File: config.mk
export PLATFORM = ihp-sg13g2
export DESIGN_NAME = recirculador_param
export DESIGN_NICKNAME = d
export VERILOG_FILES = /design/src/rtl/recirculador_param.sv
export SDC_FILE = /design/constraint.sdc
export NUM_CORES = 1
export LEC_CHECK = 0
export BUFFER_PORTS_ARGS = -buffer_cell sg13g2_buf_2
export CORE_UTILIZATION = 60
export DETAILED_ROUTE_END_ITERATION = 8
export GPL_ROUTABILITY_DRIVEN = 0
export MAX_ROUTING_LAYER = Metal4
export PLACE_DENSITY = 0.83
export SETUP_SLACK_MARGIN = 0.4
export SLEW_MARGIN = 30
export SYNTH_ARGS = -nofsm -noshare
export SYNTH_HDL_FRONTEND = slang
export SYNTH_SLANG_ARGS = --single-unit
File: constraint.sdc
create_clock -name clk -period 3.38 [get_ports clk]
set_clock_uncertainty 0.15 [all_clocks]
set_input_delay 0.169 -clock clk [delete_from_list [all_inputs] [get_ports clk]]
set_output_delay 0.169 -clock clk [all_outputs]
set_load 0.02 [all_outputs]
File: src/rtl/recirculador_param.sv
// Parametrised lane recirculator: steers each valid word to a per-lane FWFT FIFO
// (active path) or to a one-stage register (desactivado path), with a drain-aware mode FSM.
module recirculador_param #(
   parameter int unsigned NUM_CH     = 4,
   parameter int unsigned DATA_WIDTH = 8,
   parameter int unsigned DEPTH      = 4,
   parameter int unsigned CNT_WIDTH  = 8
) (
   input  logic                         clk,
   input  logic                         reset,
   input  logic                         active,
   input  logic [NUM_CH-1:0]            valid_in,
   input  logic [NUM_CH*DATA_WIDTH-1:0] data_in,
   input  logic [NUM_CH-1:0]            ready_in,
   output logic [NUM_CH-1:0]            valid_out_activo,
   output logic [NUM_CH*DATA_WIDTH-1:0] data_out_activo,
   output logic [NUM_CH-1:0]            valid_out_desactivado,
   output logic [NUM_CH*DATA_WIDTH-1:0] data_out_desactivado,
   output logic [NUM_CH-1:0]            fifo_full,
   output logic [NUM_CH-1:0]            fifo_empty,
   output logic [1:0]                   state,
   output logic [CNT_WIDTH-1:0]         recirc_count,
   output logic                         overflow_err
);

   localparam int unsigned PTR_W = (DEPTH > 1) ? $clog2(DEPTH) : 1;
   localparam int unsigned OCC_W = PTR_W + 1;
   localparam int unsigned PC_W  = $clog2(NUM_CH + 1);
   localparam int unsigned SUM_W = CNT_WIDTH + PC_W;
   localparam logic [CNT_WIDTH-1:0] CNT_MAX = '1;

   typedef enum logic [1:0] {
      ST_RECIRC = 2'd0,
      ST_ACTIVE = 2'd1,
      ST_DRAIN  = 2'd2
   } state_t;

   state_t                state_q;
   logic [DATA_WIDTH-1:0] mem    [NUM_CH][DEPTH];
   logic [PTR_W-1:0]      wr_ptr [NUM_CH];
   logic [PTR_W-1:0]      rd_ptr [NUM_CH];
   logic [OCC_W-1:0]      occ    [NUM_CH];

   logic [NUM_CH-1:0] push_c;
   logic [NUM_CH-1:0] pop_c;
   logic [NUM_CH-1:0] divert_c;
   logic [NUM_CH-1:0] ovf_c;
   logic [PC_W-1:0]   pc_c;
   logic [SUM_W-1:0]  sum_c;

   assign state = state_q;

   // Flags and head words come straight from the FIFO registers
   always_comb begin
      fifo_full        = '0;
      fifo_empty       = '0;
      valid_out_activo = '0;
      data_out_activo  = '0;
      for (int i = 0; i < NUM_CH; i++) begin
         fifo_full[i]        = (occ[i] == OCC_W'(DEPTH));
         fifo_empty[i]       = (occ[i] == '0);
         valid_out_activo[i] = (occ[i] != '0);
         data_out_activo[i*DATA_WIDTH +: DATA_WIDTH] = mem[i][rd_ptr[i]];
      end
   end

   // Routing decision: fullness is judged before any same-cycle pop
   always_comb begin
      push_c   = '0;
      pop_c    = '0;
      divert_c = '0;
      ovf_c    = '0;
      pc_c     = '0;
      for (int i = 0; i < NUM_CH; i++) begin
         push_c[i]   = valid_in[i] && (state_q == ST_ACTIVE) && !fifo_full[i];
         ovf_c[i]    = valid_in[i] && (state_q == ST_ACTIVE) && fifo_full[i];
         divert_c[i] = valid_in[i] && !push_c[i];
         pop_c[i]    = valid_out_activo[i] && ready_in[i];
         pc_c        = pc_c + PC_W'(divert_c[i]);
      end
      sum_c = SUM_W'(recirc_count) + SUM_W'(pc_c);
   end

   always_ff @(posedge clk) begin
      if (reset) begin
         state_q               <= ST_RECIRC;
         valid_out_desactivado <= '0;
         data_out_desactivado  <= '0;
         recirc_count          <= '0;
         overflow_err          <= 1'b0;
         for (int i = 0; i < NUM_CH; i++) begin
            wr_ptr[i] <= '0;
            rd_ptr[i] <= '0;
            occ[i]    <= '0;
            for (int j = 0; j < DEPTH; j++) mem[i][j] <= '0;
         end
      end else begin
         // Mode machine; DRAIN leaves only once the registered flags show all FIFOs empty
         case (state_q)
            ST_RECIRC: if (active) state_q <= ST_ACTIVE;
            ST_ACTIVE: if (!active) state_q <= ST_DRAIN;
            ST_DRAIN: begin
               if (active)           state_q <= ST_ACTIVE;
               else if (&fifo_empty) state_q <= ST_RECIRC;
            end
            default: state_q <= ST_RECIRC;
         endcase

         for (int i = 0; i < NUM_CH; i++) begin
            if (push_c[i]) begin
               mem[i][wr_ptr[i]] <= data_in[i*DATA_WIDTH +: DATA_WIDTH];
               wr_ptr[i]         <= wr_ptr[i] + PTR_W'(1);
            end
            if (pop_c[i]) rd_ptr[i] <= rd_ptr[i] + PTR_W'(1);
            if (push_c[i] && !pop_c[i])      occ[i] <= occ[i] + OCC_W'(1);
            else if (!push_c[i] && pop_c[i]) occ[i] <= occ[i] - OCC_W'(1);

            valid_out_desactivado[i] <= divert_c[i];
            data_out_desactivado[i*DATA_WIDTH +: DATA_WIDTH] <=
               divert_c[i] ? data_in[i*DATA_WIDTH +: DATA_WIDTH] : DATA_WIDTH'(0);
         end

         recirc_count <= (sum_c > SUM_W'(CNT_MAX)) ? CNT_MAX : CNT_WIDTH'(sum_c);
         if (|ovf_c) overflow_err <= 1'b1;
      end
   end

endmodule

After elaboration in Yosys (flattened, before gate mapping)
Memory sizes are Yosys's and may differ from the RTL's. Cells that the tools add are included.

Mux-type cells: 228. Bitwise logic cells: 156. $add $sub $neg: 20. Equality and inequality tests: 9. Reduce and logical (&&, ||, !) cells: 60. Order comparisons: 13.

Operators with widths (count): $mux 1 (182); $or 1x1->1 (144); $mux 32 (4); $mux 8 (13); $bmux 8 s2 (4); $demux 8 s2 (4); $logic_and 1x1->1 (32); $ge 3x3->1 const B (8); $mux 2 (12); $mux 3 (8); $not 2->3 (8); $add 2x1->2 const B (8); $add 3x1->3 const B (4); $eq 3x3->1 const B (4); $logic_not 1->1 (12); $logic_not 3->1 (4); $lt 3x1->1 const B (4); $reduce_bool 3->1 (4); $sub 3x1->3 const B (4); $add 8x3->9 (1); $gt 9x8->1 const B (1); $reduce_or 2->1 (4); $pmux 2 s3 (1); $ne 2x2->1 const B (2); other kinds (11) (14).

Input bits: 43. Logic and storage cells: 498. Flip-flop bits (word level): 47. Memories kept: 4. RAM bits: 156.

Memories: mem (words 4, bits a word 32, read ports 4, clocked after memory_dff 0, wr ports 4, line 39) `logic [DATA_WIDTH-1:0] mem [NUM_CH][DEPTH];`; occ (words 4, bits a word 3, read ports 4, clocked after memory_dff 0, wr ports 4, line 42) `logic [OCC_W-1:0] occ [NUM_CH];`; rd_ptr (words 4, bits a word 2, read ports 4, clocked after memory_dff 0, wr ports 4, line 41) `logic [PTR_W-1:0] rd_ptr [NUM_CH];`; wr_ptr (words 4, bits a word 2, read ports 4, clocked after memory_dff 0, wr ports 4, line 40) `logic [PTR_W-1:0] wr_ptr [NUM_CH];`.

Longest topological paths before layout
Gate-level depths: netlist of the first run. An unclocked memory read counts as a cell.

Word-level depth: 12. Mapped depth: 11. Mapped depth without buffers: 7.

Worst setup path after synthesis of the first run
Ideal clock, no wire load.

Kind: reg-to-reg. From: register state_q[0] (netlist: state[0]). To: register recirc_count[6]. Data arrival time: 1398 ps. Cell stages (with the launch flop): 11. Library setup time: 135 ps. Slack: 1697 ps. Period minus slack after synthesis: 1683 ps. Buffers on the path: 3. Cells stage by stage: dfrbpq_1 > buf_8 > nand2b_2 > buf_8 > a22oi_1 > buf_8 > nand3_1 > a221oi_1 > a21o_2 > a21oi_2 > nor4_2.

Longest elaborated chain between the ends: 11.

Ends and longest elaborated chain: from (decl) (line 38) `state_t state_q;`; from (signal assigned) (line 86) `state_q <= ST_RECIRC;`; from (signal assigned) (line 100) `ST_RECIRC: if (active) state_q <= ST_ACTIVE;`; from (signal assigned) (line 101) `ST_ACTIVE: if (!active) state_q <= ST_DRAIN;`; $eq 2x1->1 * (line 75) `push_c[i] = valid_in[i] && (state_q == ST_ACTIVE) && !fifo_full[i];`; $logic_and 1x1->1 (2 in a row) (line 75); $logic_not 1->1 (line 77) `divert_c[i] = valid_in[i] && !push_c[i];`; $logic_and 1x1->1 (line 77); $add 1x1->2 (line 79) `pc_c = pc_c + PC_W'(divert_c[i]);`; $add 2x1->3 (line 79); $add 3x1->3 * (line 79); $add 8x3->9 * (line 81) `sum_c = SUM_W'(recirc_count) + SUM_W'(pc_c);`; $gt 9x8->1 (line 123) `recirc_count <= (sum_c > SUM_W'(CNT_MAX)) ? CNT_MAX : CNT_WIDTH'(sum_c);`; $mux 8 * (line 123); to (signal assigned) (line 123); to (decl) (line 22) `output logic [CNT_WIDTH-1:0] recirc_count,`.

Mark *: on every way between the ends. The rest lies on a longest branch, timed or not. A chain may end at the register's enable or synchronous reset.

==> reports/summary.txt, run 1 <==
ANT cells: 0
1st-pass router iterations: 4
Max_cap viols: 0
Antenna violations before repair: 0
Least-Margin Pin Slew: 643 ps
Clock Pin Slew Worst Setup and Hold Paths: 30 ps
Biggest cell delay along the critical path: 440 ps
CTS tree: done
PD cells: 288 nW/µm²
Setup Fix Bufs, Post-CTS: 0
Die Width: 208 µm
Critical path fanouts, max: 8
Iteration-0 DRC Markers: 269
Final wirelength: 32.7 mm
Hold_ws: 11.2 ps
Area after DPL: 20,200 µm²
Ys flop type: dfrbpq_1
Post-Syn Instances: 908
Total design power: 6.41 mW
CP Cell Sequence: nand2b_2, a21oi_1, nand2_1, nor2_1, nand2_1, nor2_1, mux2_1
CP top delay family: simple AND/OR/NAND/NOR gates
Filler instances: 1,173
CP bufs+invs: 0
DRC violations left: 0
Main area contributors after synthesis: dfrbpq_1, mux4_1, mux2_1, a21oi_1, and2_1
Clock power frac: 31.8%
Deepest clock path buffer count: 3
CTS H-Tree Depth: 2
Outcome: finished, final reports clean
CP Capture Type: flop
Part of the power in combinational logic: 13.9%
FF/Latch Area: 9940 µm²
Metal4 Track Usage GR: 0%
Seq pwr share: 54.3%
Data arrival, critical path: 1970 ps
CTS Sinks: 203
Share of cells above drive strength 1: 14.5%
Most Crowded Layer GR: Metal2
P&R area growth vs syn: 24.2%
CTS buffer count: 31
Vias in the first global route: 7,320
Largest net degree at the start of global routing: 9
# Taps: 0
Synthesized area: 17,900 µm²
Total gr overflow: 0
GR Util Metal2: 26.4%
Final #Nets: 1,322
Setup_tns: 0 ps
Top cell type by total area after synthesis: dfrbpq_1
Period utilization: 57.7%
Starting Density: 61.2%
Finished Cell Area: 22,300 µm²
Final Slew Violations: 0
Unrepaired setup endpoints after global routing: false
Vias per std cell: 5.45
Insertion delay to the later sink of the worst-skew pair: 300 ps
Metal3 Usage GRT: 14.6%
Yosys cell types: 36
Most frequent cell after synthesis: dfrbpq_1
Fmax achieved: 513 MHz
Hold Crit Class: input pin to flop
Post-route ant nets: 0
Sw frac: 18.7%
# setup viols final: 0
Multi-input logic area: 7150 µm²
Full die area: 43,200 µm²
Startpoint Class: flop
DR WL/cell: 25.5 µm
Sequential share of the synthesized area: 55.5%
Peak supply drop: 3.44 mV
Top Ports: 134
DIE HEIGHT: 208 µm
Synth Area per Inst: 19.7 µm²
Post-detail-place hpwl: 24.1 mm
Final WS setup: 1430 ps
Slowest cell on crit path: nor2_1
# rows: 45
Setup CP Type: flop to flop
Core area: 29,300 µm²
Synth Warn #: 1
Period minus WS final: 1950 ps
Total GRT Usage: 13.7%
Via count: 6,981
Synth cell count leaders: dfrbpq_1, nand2_1, a21oi_1, and2_1, nor2_1
Final hold violations: 0
Required @ worst endpoint: 3400 ps
Internal power consumption: 5.21 mW
Dpl ws: 1450 ps
Port Buffers: 133
Sw Pwr: 1.20 mW
Leakage: 598 nW
First-pass GRT wire length: 50.7 mm
Max-fanout violation count: 0
Yosys top cell area share: 55.5%
Post-CTS sizing: 0
Relative slew slack: 74.4%
FF+latch count, synth: 203
CTS root buffer: buf_8
[flip-flops by register name (all words and copies together), names as in the netlist]
name / count
mem: 128
data_out_desactivado: 32
occ: 12
rd_ptr: 8
recirc_count: 8
wr_ptr: 8
valid_out_desactivado: 4
state: 2
overflow_err: 1
[cell type report]
type / instances / share of cell area [%]
tie cells: 203 / 6.61
flip-flops and latches: 203 / 44.6
inverters: 16 / 0.391
multi-input cells: 602 / 32.1
clock buffers: 34 / 6.43
repair buffers: 222 / 9.82
[worst paths after layout]
path	from	to	cells after the start	slack (ps)
max reg2reg	state[1]	mem[0][18]	7	1430
max	state[1]	mem[0][18]	7	1430
min reg2reg	mem[2][6]	mem[2][6]	2	150
min	ready_in[1]	occ[0][5]	4	10
[worst min-delay path, cell delays in order]
cell and delay [ps]:
buf_2 80, nor2b_1 50, a21oi_1 80, nor4_1 50
[cells in the final DEF (no fill, tap or decap), types with 2 or more instances in the layout]
cell type and count:
a21oi_1 73, a21oi_2 5, a221oi_1 2, a22oi_1 7, and2_1 73, and3_1 12, buf_1 52, buf_16 29
buf_2 133, buf_8 5, dfrbpq_1 203, dlygate4sd3_1 37, inv_1 16, mux2_1 67, mux4_1 32, nand2_1 75
nand2b_1 27, nand3_1 10, nand3b_1 5, nand4_1 9, nor2_1 68, nor2_2 3, nor2b_1 52, nor3_1 12
nor3_2 5, nor4_1 4, nor4_2 3, o21ai_1 19, or2_1 2, tiehi 203, xnor2_1 15, xor2_1 17
[per-layer routing]
layer,share of wire [%],routed length [µm],vias to the layer above
Metal3,40,13200,98
Metal1,-,-,3791
Metal4,2.3,759,0
Metal5,0,0,-
Metal2,57,18700,3092
[kinds of logic (layout without fill, tap and decap cells)]
| group | Yosys count | count (layout) | synth area share [%] |
|---|---|---|---|
| AND/OR/NAND/NOR | 363 | 363 | 17.9 |
| flip-flops | 203 | 203 | 55.5 |
| AO/OA/AOI/OAI | 108 | 108 | 5.80 |
| buffers and inverters | 102 | 272 | 4.62 |
| multiplexers | 99 | 99 | 13.6 |
| other | 1 | 203 | 0.0405 |
| XOR/XNOR | 32 | 32 | 2.59 |
[per-stage QoR]
| step | utilization, % | instances |
|---|---|---|
| after floorplan | - | 1110 |
| final | 76.0 | 1280 |
| after detailed placement | 69.0 | 1209 |
| after global routing | 76.0 | 1280 |
| after CTS | 76.0 | 1280 |
| after global placement | 69.0 | 1209 |
[timing repair]
item	CTS	global route
hold buffers	37	0
endpoints found under the hold margin	70	0
endpoints found under the setup margin	0	0
[power groups by stage]
stage	clock network, mW	logic, mW	registers [mW]
2_1_floorplan	0	0.674	3.48
3_3_place_gp	0	0.844	3.50
3_5_place_dp	0	0.854	3.51
4_1_cts	2.05	0.886	3.48
5_1_grt	2.13	0.958	3.50
6_report	2.04	0.892	3.48
No activity file was read; power rests on OpenSTA's default activity.
==> inputs of run 2 (changes only) <==
--- a/config.mk
+++ b/config.mk
@@ -6,11 +6,11 @@
 export NUM_CORES = 1
 export LEC_CHECK = 0
 export BUFFER_PORTS_ARGS = -buffer_cell sg13g2_buf_2
-export CORE_UTILIZATION = 60
+export CORE_UTILIZATION = 52
 export DETAILED_ROUTE_END_ITERATION = 8
 export GPL_ROUTABILITY_DRIVEN = 0
 export MAX_ROUTING_LAYER = Metal4
-export PLACE_DENSITY = 0.83
+export PLACE_DENSITY = 0.76
 export SETUP_SLACK_MARGIN = 0.4
 export SLEW_MARGIN = 30
 export SYNTH_ARGS = -nofsm -noshare
==> constraint.sdc (replaced) <==
create_clock -name clk -period 1.6 [get_ports clk]
set_clock_uncertainty 0.15 [all_clocks]
set_input_delay 0.08 -clock clk [delete_from_list [all_inputs] [get_ports clk]]
set_output_delay 0.08 -clock clk [all_outputs]
set_load 0.02 [all_outputs]
==> run 2 against run 1 <==
Compared with the run above: combinational power rose to 3.3 times the previous value; count of clock-buffer cells in the layout unchanged; utilization up 0.86 points; cell count up 11%; cell area up 16%; global-route usage down 0.41 points; register-to-register slack worse by 1400 ps; sequential share of layout area down 6.1 points; worst setup slack worse by 1400 ps; critical path depth up 2; worst hold slack better by 23 ps; die area up 13%.
==> reports/summary.txt, run 2 (synthesis results as in run 1) <==
# setup viols final: 0 (unchanged)
Post-detail-place hpwl: 24.6 mm (+1.9%)
Core area: 33,600 µm² (+15%)
Final hold violations: 0 (unchanged)
First-pass GRT wire length: 55.5 mm (+9.5%)
CTS root buffer: buf_8
Leakage: 741 nW (+24%)
Fmax achieved: 642 MHz (+25%)
Outcome: finished, final reports clean
Top Ports: 134 (unchanged)
Unrepaired setup endpoints after global routing: true
Filler instances: 1,245 (+6.1%)
Placed insts: 1,255 (+3.8%)
Max reg flops: 128 (unchanged)
Max_cap viols: 0 (unchanged)
DR WL/cell: 26.4 µm (+3.3%)
CTS Sinks: 203 (unchanged)
Peak supply drop: 8.34 mV (+140%)
P&R area growth vs syn: 44.1%
CTS buffer count: 31 (unchanged)
DRC violations left: 0 (unchanged)
Final Slew Violations: 0 (unchanged)
Post-layout util: 76.9% (+0.86 points)
Via count: 7,753 (+11%)
CTS H-Tree Depth: 2 (unchanged)
CTS tree: done
# Taps: 0 (unchanged)
Insertion delay to the later sink of the worst-skew pair: 300 ps (about the same)
Data arrival, critical path: 1570 ps (-400 ps)
Post-route ant nets: 0 (unchanged)
Period utilization: 97.4% (+40 points)
Final WS setup: 41.6 ps (-1390 ps)
Starting Density: 53.3% (-7.8 points)
Total gr overflow: 0 (unchanged)
Largest net degree at the start of global routing: 9 (unchanged)
Port Buffers: 133 (unchanged)
# rows: 48 (+6.7%)
Relative slew slack: 91.0% (+17 points)
Setup CP Type: flop to flop
Vias in the first global route: 8,104 (+11%)
Deepest clock path buffer count: 3 (unchanged)
Period minus WS final: 1560 ps (-391 ps)
Dpl ws: -25.0 ps (-1470 ps)
Vias per std cell: 5.48 (+0.46%)
Full die area: 48,700 µm² (+13%)
Final #Nets: 1,457 (+10%)
Die Width: 221 µm (+6.2%)
Least-Margin Pin Slew: 227 ps (-416 ps)
CP Capture Type: flop
Non-filler instance count after layout: 1,415 (+11%)
Share of cells above drive strength 1: 33.3% (+19 points)
Commonest non-fill, non-tap cells in the layout: tiehi, dfrbpq_1, buf_2
Required @ worst endpoint: 1610 ps (-1790 ps)
ANT cells: 0 (unchanged)
Regs by FF count: mem (128), data_out_desactivado (32), occ (12)
Startpoint Class: flop
Critical path fanouts, max: 6 (-2)
Final wirelength: 37.3 mm (+14%)
1st-pass router iterations: 5 (+1)
Antenna violations before repair: 0 (unchanged)
Total GRT Usage: 13.3% (-0.41 points)
Max-fanout violation count: 0 (unchanged)
DIE HEIGHT: 221 µm (+6.2%)
Reg with most FFs: mem
Iteration-0 DRC Markers: 315 (+17%)
Commonest non-fill, non-tap cell in the layout: tiehi
Clock Pin Slew Worst Setup and Hold Paths: 30 ps (about the same)
PD cells: 567 nW/µm² (+97%)
Hold Crit Class: input pin to flop
## run 2: power breakdown
group | switching (mW) | internal (mW) | total (mW)
registers | 0.124 | 7.22 | 7.34
clock network | 1.49 | 2.85 | 4.33
logic | 1.24 | 1.72 | 2.96
total | 2.86 | 11.8 | 14.6
## run 2: repair_timing
item / 4_1_cts / 5_1_grt
gates resized for setup: 163 / 178
hold buffers: 42 / 0
setup buffers: 60 / 24
setup endpoints to repair: 224 / 235
cloned: 0 / 0
pin swaps: 48 / 79
endpoints found under the hold margin: 181 / 0
## run 2: worst max-delay path, cell delays in order (launching register included)
cell and delay [ps]:
dfrbpq_2 180, nand2b_2 110, a22oi_1 100, buf_2 140, o21ai_1 140, nand4_1 170, nand2_1 100, buf_1 120
nor3_2 60, nor4_2 140
## run 2: area by class of cell
cell class,instances,area [µm²],area share [%]
multi-input combinational,602,7800,30.2
clock buffer,34,1430,5.55
inverter,16,109,0.421
timing repair buffer,357,5050,19.6
sequential,203,9960,38.6
tie,203,1470,5.70
## run 2: layer usage
metal	up-vias	global-route usage, %	routed length, µm
Metal5	-	-	0
Metal3	157	14.2	14600
Metal1	4070	-	-
Metal2	3526	25.5	21700
Metal4	0	0.0541	1000
## run 2: final timing paths
| path | from | end | slack, ps | cells after the start |
|---|---|---|---|---|
| worst min register to register | mem[0][25] | mem[0][25] | 150 | 2 |
| worst max register to register | state[1] | recirc_count[6] | 40 | 9 |
| worst max-delay path | state[1] | recirc_count[6] | 40 | 9 |
| worst min-delay path | valid_in[0] | wr_ptr[0][0] | 30 | 5 |
## run 2: per-stage QoR
stage / hold slack, ps / power (mW) / area (µm²) / setup TNS (ps)
2_1_floorplan: 15.5 / 8.81 / 19600 / -5.48
3_3_place_gp: 86.7 / 9.30 / 20800 / 0
3_5_place_dp: 88.2 / 9.33 / 20800 / -26.8
4_1_cts: 22.1 / 14.1 / 24200 / 0
5_1_grt: 43.2 / 15.0 / 25800 / -174
6_report: 34.3 / 14.6 / 25800 / 0
==> inputs of run 3 (changes only) <==
--- a/config.mk
+++ b/config.mk
@@ -6,11 +6,12 @@
 export NUM_CORES = 1
 export LEC_CHECK = 0
 export BUFFER_PORTS_ARGS = -buffer_cell sg13g2_buf_2
-export CORE_UTILIZATION = 52
+export CORE_ASPECT_RATIO = 0.5
+export CORE_UTILIZATION = 30
 export DETAILED_ROUTE_END_ITERATION = 8
 export GPL_ROUTABILITY_DRIVEN = 0
 export MAX_ROUTING_LAYER = Metal4
-export PLACE_DENSITY = 0.76
+export PLACE_DENSITY = 0.47
 export SETUP_SLACK_MARGIN = 0.4
 export SLEW_MARGIN = 30
 export SYNTH_ARGS = -nofsm -noshare
==> run 3 against run 2 <==
Compared with the run above: via count down 6.4%; combinational power down 15%; largest power group unchanged; maximum frequency up 2.9%; critical path type unchanged; non-clock buffer count down 31.
==> reports/summary.txt, run 3 (synthesis results as in run 1) <==
Outcome: finished, final reports clean
Commonest non-fill, non-tap cells in the layout: tiehi, dfrbpq_1, buf_2
P&R area growth vs syn: 40.6%
CTS root buffer: buf_16
Dpl ws: -57.0 ps (-32.0 ps)
Max_cap viols: 0 (unchanged)
Area after DPL: 20,800 µm² (+0.30%)
Slowest cell on crit path: dfrbpq_2
Multi-input logic area: 7740 µm² (-0.84%)
Finished Cell Area: 25,200 µm² (-2.4%)
Total design power: 14.5 mW (-0.74%)
Max reg flops: 128 (unchanged)
DR WL/cell: 26.1 µm (-0.93%)
Sw frac: 19.2% (-0.30 points)
Post-route ant nets: 0 (unchanged)
Relative slew slack: 89.3% (-1.7 points)
Startpoint Class: flop
DIE HEIGHT: 208 µm (-5.8%)
Internal power consumption: 11.7 mW (-0.38%)
# rows: 45 (-6.3%)
Share of cells above drive strength 1: 31.6% (-1.6 points)
1st-pass router iterations: 4 (-1)
FF/Latch Area: 9960 µm² (about the same)
Final Slew Violations: 0 (unchanged)
First-pass GRT wire length: 55.0 mm (-0.92%)
CTS tree: done
PD cells: 576 nW/µm² (+1.7%)
Non-filler instance count after layout: 1,384 (-2.2%)
# setup viols final: 0 (unchanged)
Seq pwr share: 50.6% (+0.4 points)
Unrepaired setup endpoints after global routing: true
Data arrival, critical path: 1490 ps (-80 ps)
Clock power frac: 32.1% (+2.5 points)
Least-Margin Pin Slew: 269 ps (+42.4 ps)
CTS Sinks: 203 (unchanged)
Required @ worst endpoint: 1580 ps (-30 ps)
Hold_ws: 22.0 ps (-12.3 ps)
Peak supply drop: 7.91 mV (-5.1%)
Post-layout util: 43.0% (-34 points)
CP bufs+invs: 5 (+3)
Part of the power in combinational logic: 17.3% (-2.9 points)
Biggest cell delay along the critical path: 180 ps (about the same)
CP Cell Sequence: buf_4, buf_8, nand3b_1, a21o_2, a21oi_2, buf_2, buf_8, and2_2, buf_1, nand2_2, a21oi_2
Vias in the first global route: 7,970 (-1.7%)
CP Capture Type: flop
Regs by FF count: mem (128), data_out_desactivado (32), occ (12)
# Taps: 0 (unchanged)
Full die area: 79,100 µm² (+62%)
Starting Density: 30.5% (-23 points)
CTS H-Tree Depth: 2 (unchanged)
Total GRT Usage: 8.13% (-5.2 points)
Total gr overflow: 0 (unchanged)
ANT cells: 0 (unchanged)
CP top delay family: buffers and inverters
Top Ports: 134 (unchanged)
Insertion delay to the later sink of the worst-skew pair: 250 ps (-50 ps)
Fmax achieved: 660 MHz (+2.9%)
Port Buffers: 133 (unchanged)
Iteration-0 DRC Markers: 244 (-23%)
Setup CP Type: flop to flop
Largest net degree at the start of global routing: 9 (unchanged)
Filler instances: 3,499 (+180%)
Antenna violations before repair: 0 (unchanged)
Setup_tns: 0 ps (unchanged)
Placed insts: 1,254 (-0.080%)
CTS buffer count: 31 (unchanged)
Die Width: 381 µm (+73%)
Clock Pin Slew Worst Setup and Hold Paths: 30 ps (about the same)
Period minus WS final: 1510 ps (-43.5 ps)
Deepest clock path buffer count: 3 (unchanged)
Reg with most FFs: mem
Period utilization: 94.7% (-2.7 points)
Via count: 7,253 (-6.4%)
Post-detail-place hpwl: 26.1 mm (+6.2%)
Hold Crit Class: input pin to flop
DRC violations left: 0 (unchanged)
Sw Pwr: 2.79 mW (-2.3%)
Critical path fanouts, max: 8 (+2)
Final #Nets: 1,426 (-2.1%)
Vias per std cell: 5.24 (-4.4%)
Final WS setup: 85.2 ps (+43.5 ps)
Final wirelength: 36.2 mm (-3.1%)
Leakage: 2280 nW (+210%)
Final hold violations: 0 (unchanged)
Commonest non-fill, non-tap cell in the layout: tiehi
Max-fanout violation count: 0 (unchanged)
Core area: 58,700 µm² (+75%)
-- run 3: cell count changes in the layout (fill, tap and decap cells not counted), moves of 3 or more --
| cell | previous run | this run |
|---|---|---|
| and2_1 | 43 | 46 |
| nor2b_2 | 9 | 6 |
| buf_8 | 87 | 66 |
| buf_2 | 139 | 142 |
| a21oi_1 | 23 | 26 |
| a21oi_2 | 55 | 52 |
| nor2_2 | 36 | 22 |
| and2_2 | 30 | 27 |
| nand2_2 | 25 | 36 |
| nand2_1 | 51 | 40 |
| nor2b_1 | 43 | 46 |
| nor2_1 | 35 | 49 |
| buf_1 | 73 | 61 |
-- run 3: power by group through the flow --
stage / logic (mW) / registers, mW / clock network (mW)
2_1_floorplan: 1.45 / 7.35 / 0
4_1_cts: 2.18 / 7.34 / 4.79
6_report: 2.51 / 7.35 / 4.67
3_3_place_gp: 1.96 / 7.38 / 0
5_1_grt: 2.70 / 7.37 / 4.98
3_5_place_dp: 1.95 / 7.39 / 0
-- run 3: repair_timing --
item / CTS / global route
endpoints found under the hold margin: 174 / 0
pin swaps: 41 / 53
hold buffers: 41 / 0
setup endpoints to repair: 223 / 224
resized for setup: 141 / 146
setup buffers: 33 / 22
-- run 3: metal layers --
layer | track usage, % | wire (µm) | vias to the layer above
Metal1 | - | - | 4000
Metal2 | 14.4 | 20500 | 3203
Metal3 | 9.60 | 15500 | 50
Metal4 | 0.0163 | 190 | 0
Metal5 | - | 0 | -
-- run 3: worst paths after layout --
kind | from | end | slack, ps | cells after the start
worst max-delay path | state[1] | mem[2][23] | 90 | 11
worst min-delay path | valid_in[3] | valid_out_desactivado[3] | 20 | 4
worst max register to register | state[1] | mem[2][23] | 90 | 11
worst min register to register | mem[2][6] | mem[2][6] | 140 | 2
-- run 3: worst register-to-register path, stage by stage, from the launching register on --
cell      delay (ps)
dfrbpq_2         180
buf_4             80
buf_8             70
nand3b_1         120
a21o_2           180
a21oi_2          100
buf_2            110
buf_8             80
and2_2           130
buf_1             80
nand2_2           50
a21oi_2           60
-- run 3: final cells by class --
cell class	instances	share of cell area, %
clock buffer	34	6.12
inverter	16	0.396
timing repair buffer	326	17.5
tie	203	5.84
multi-input combinational	602	30.7
sequential	203	39.5
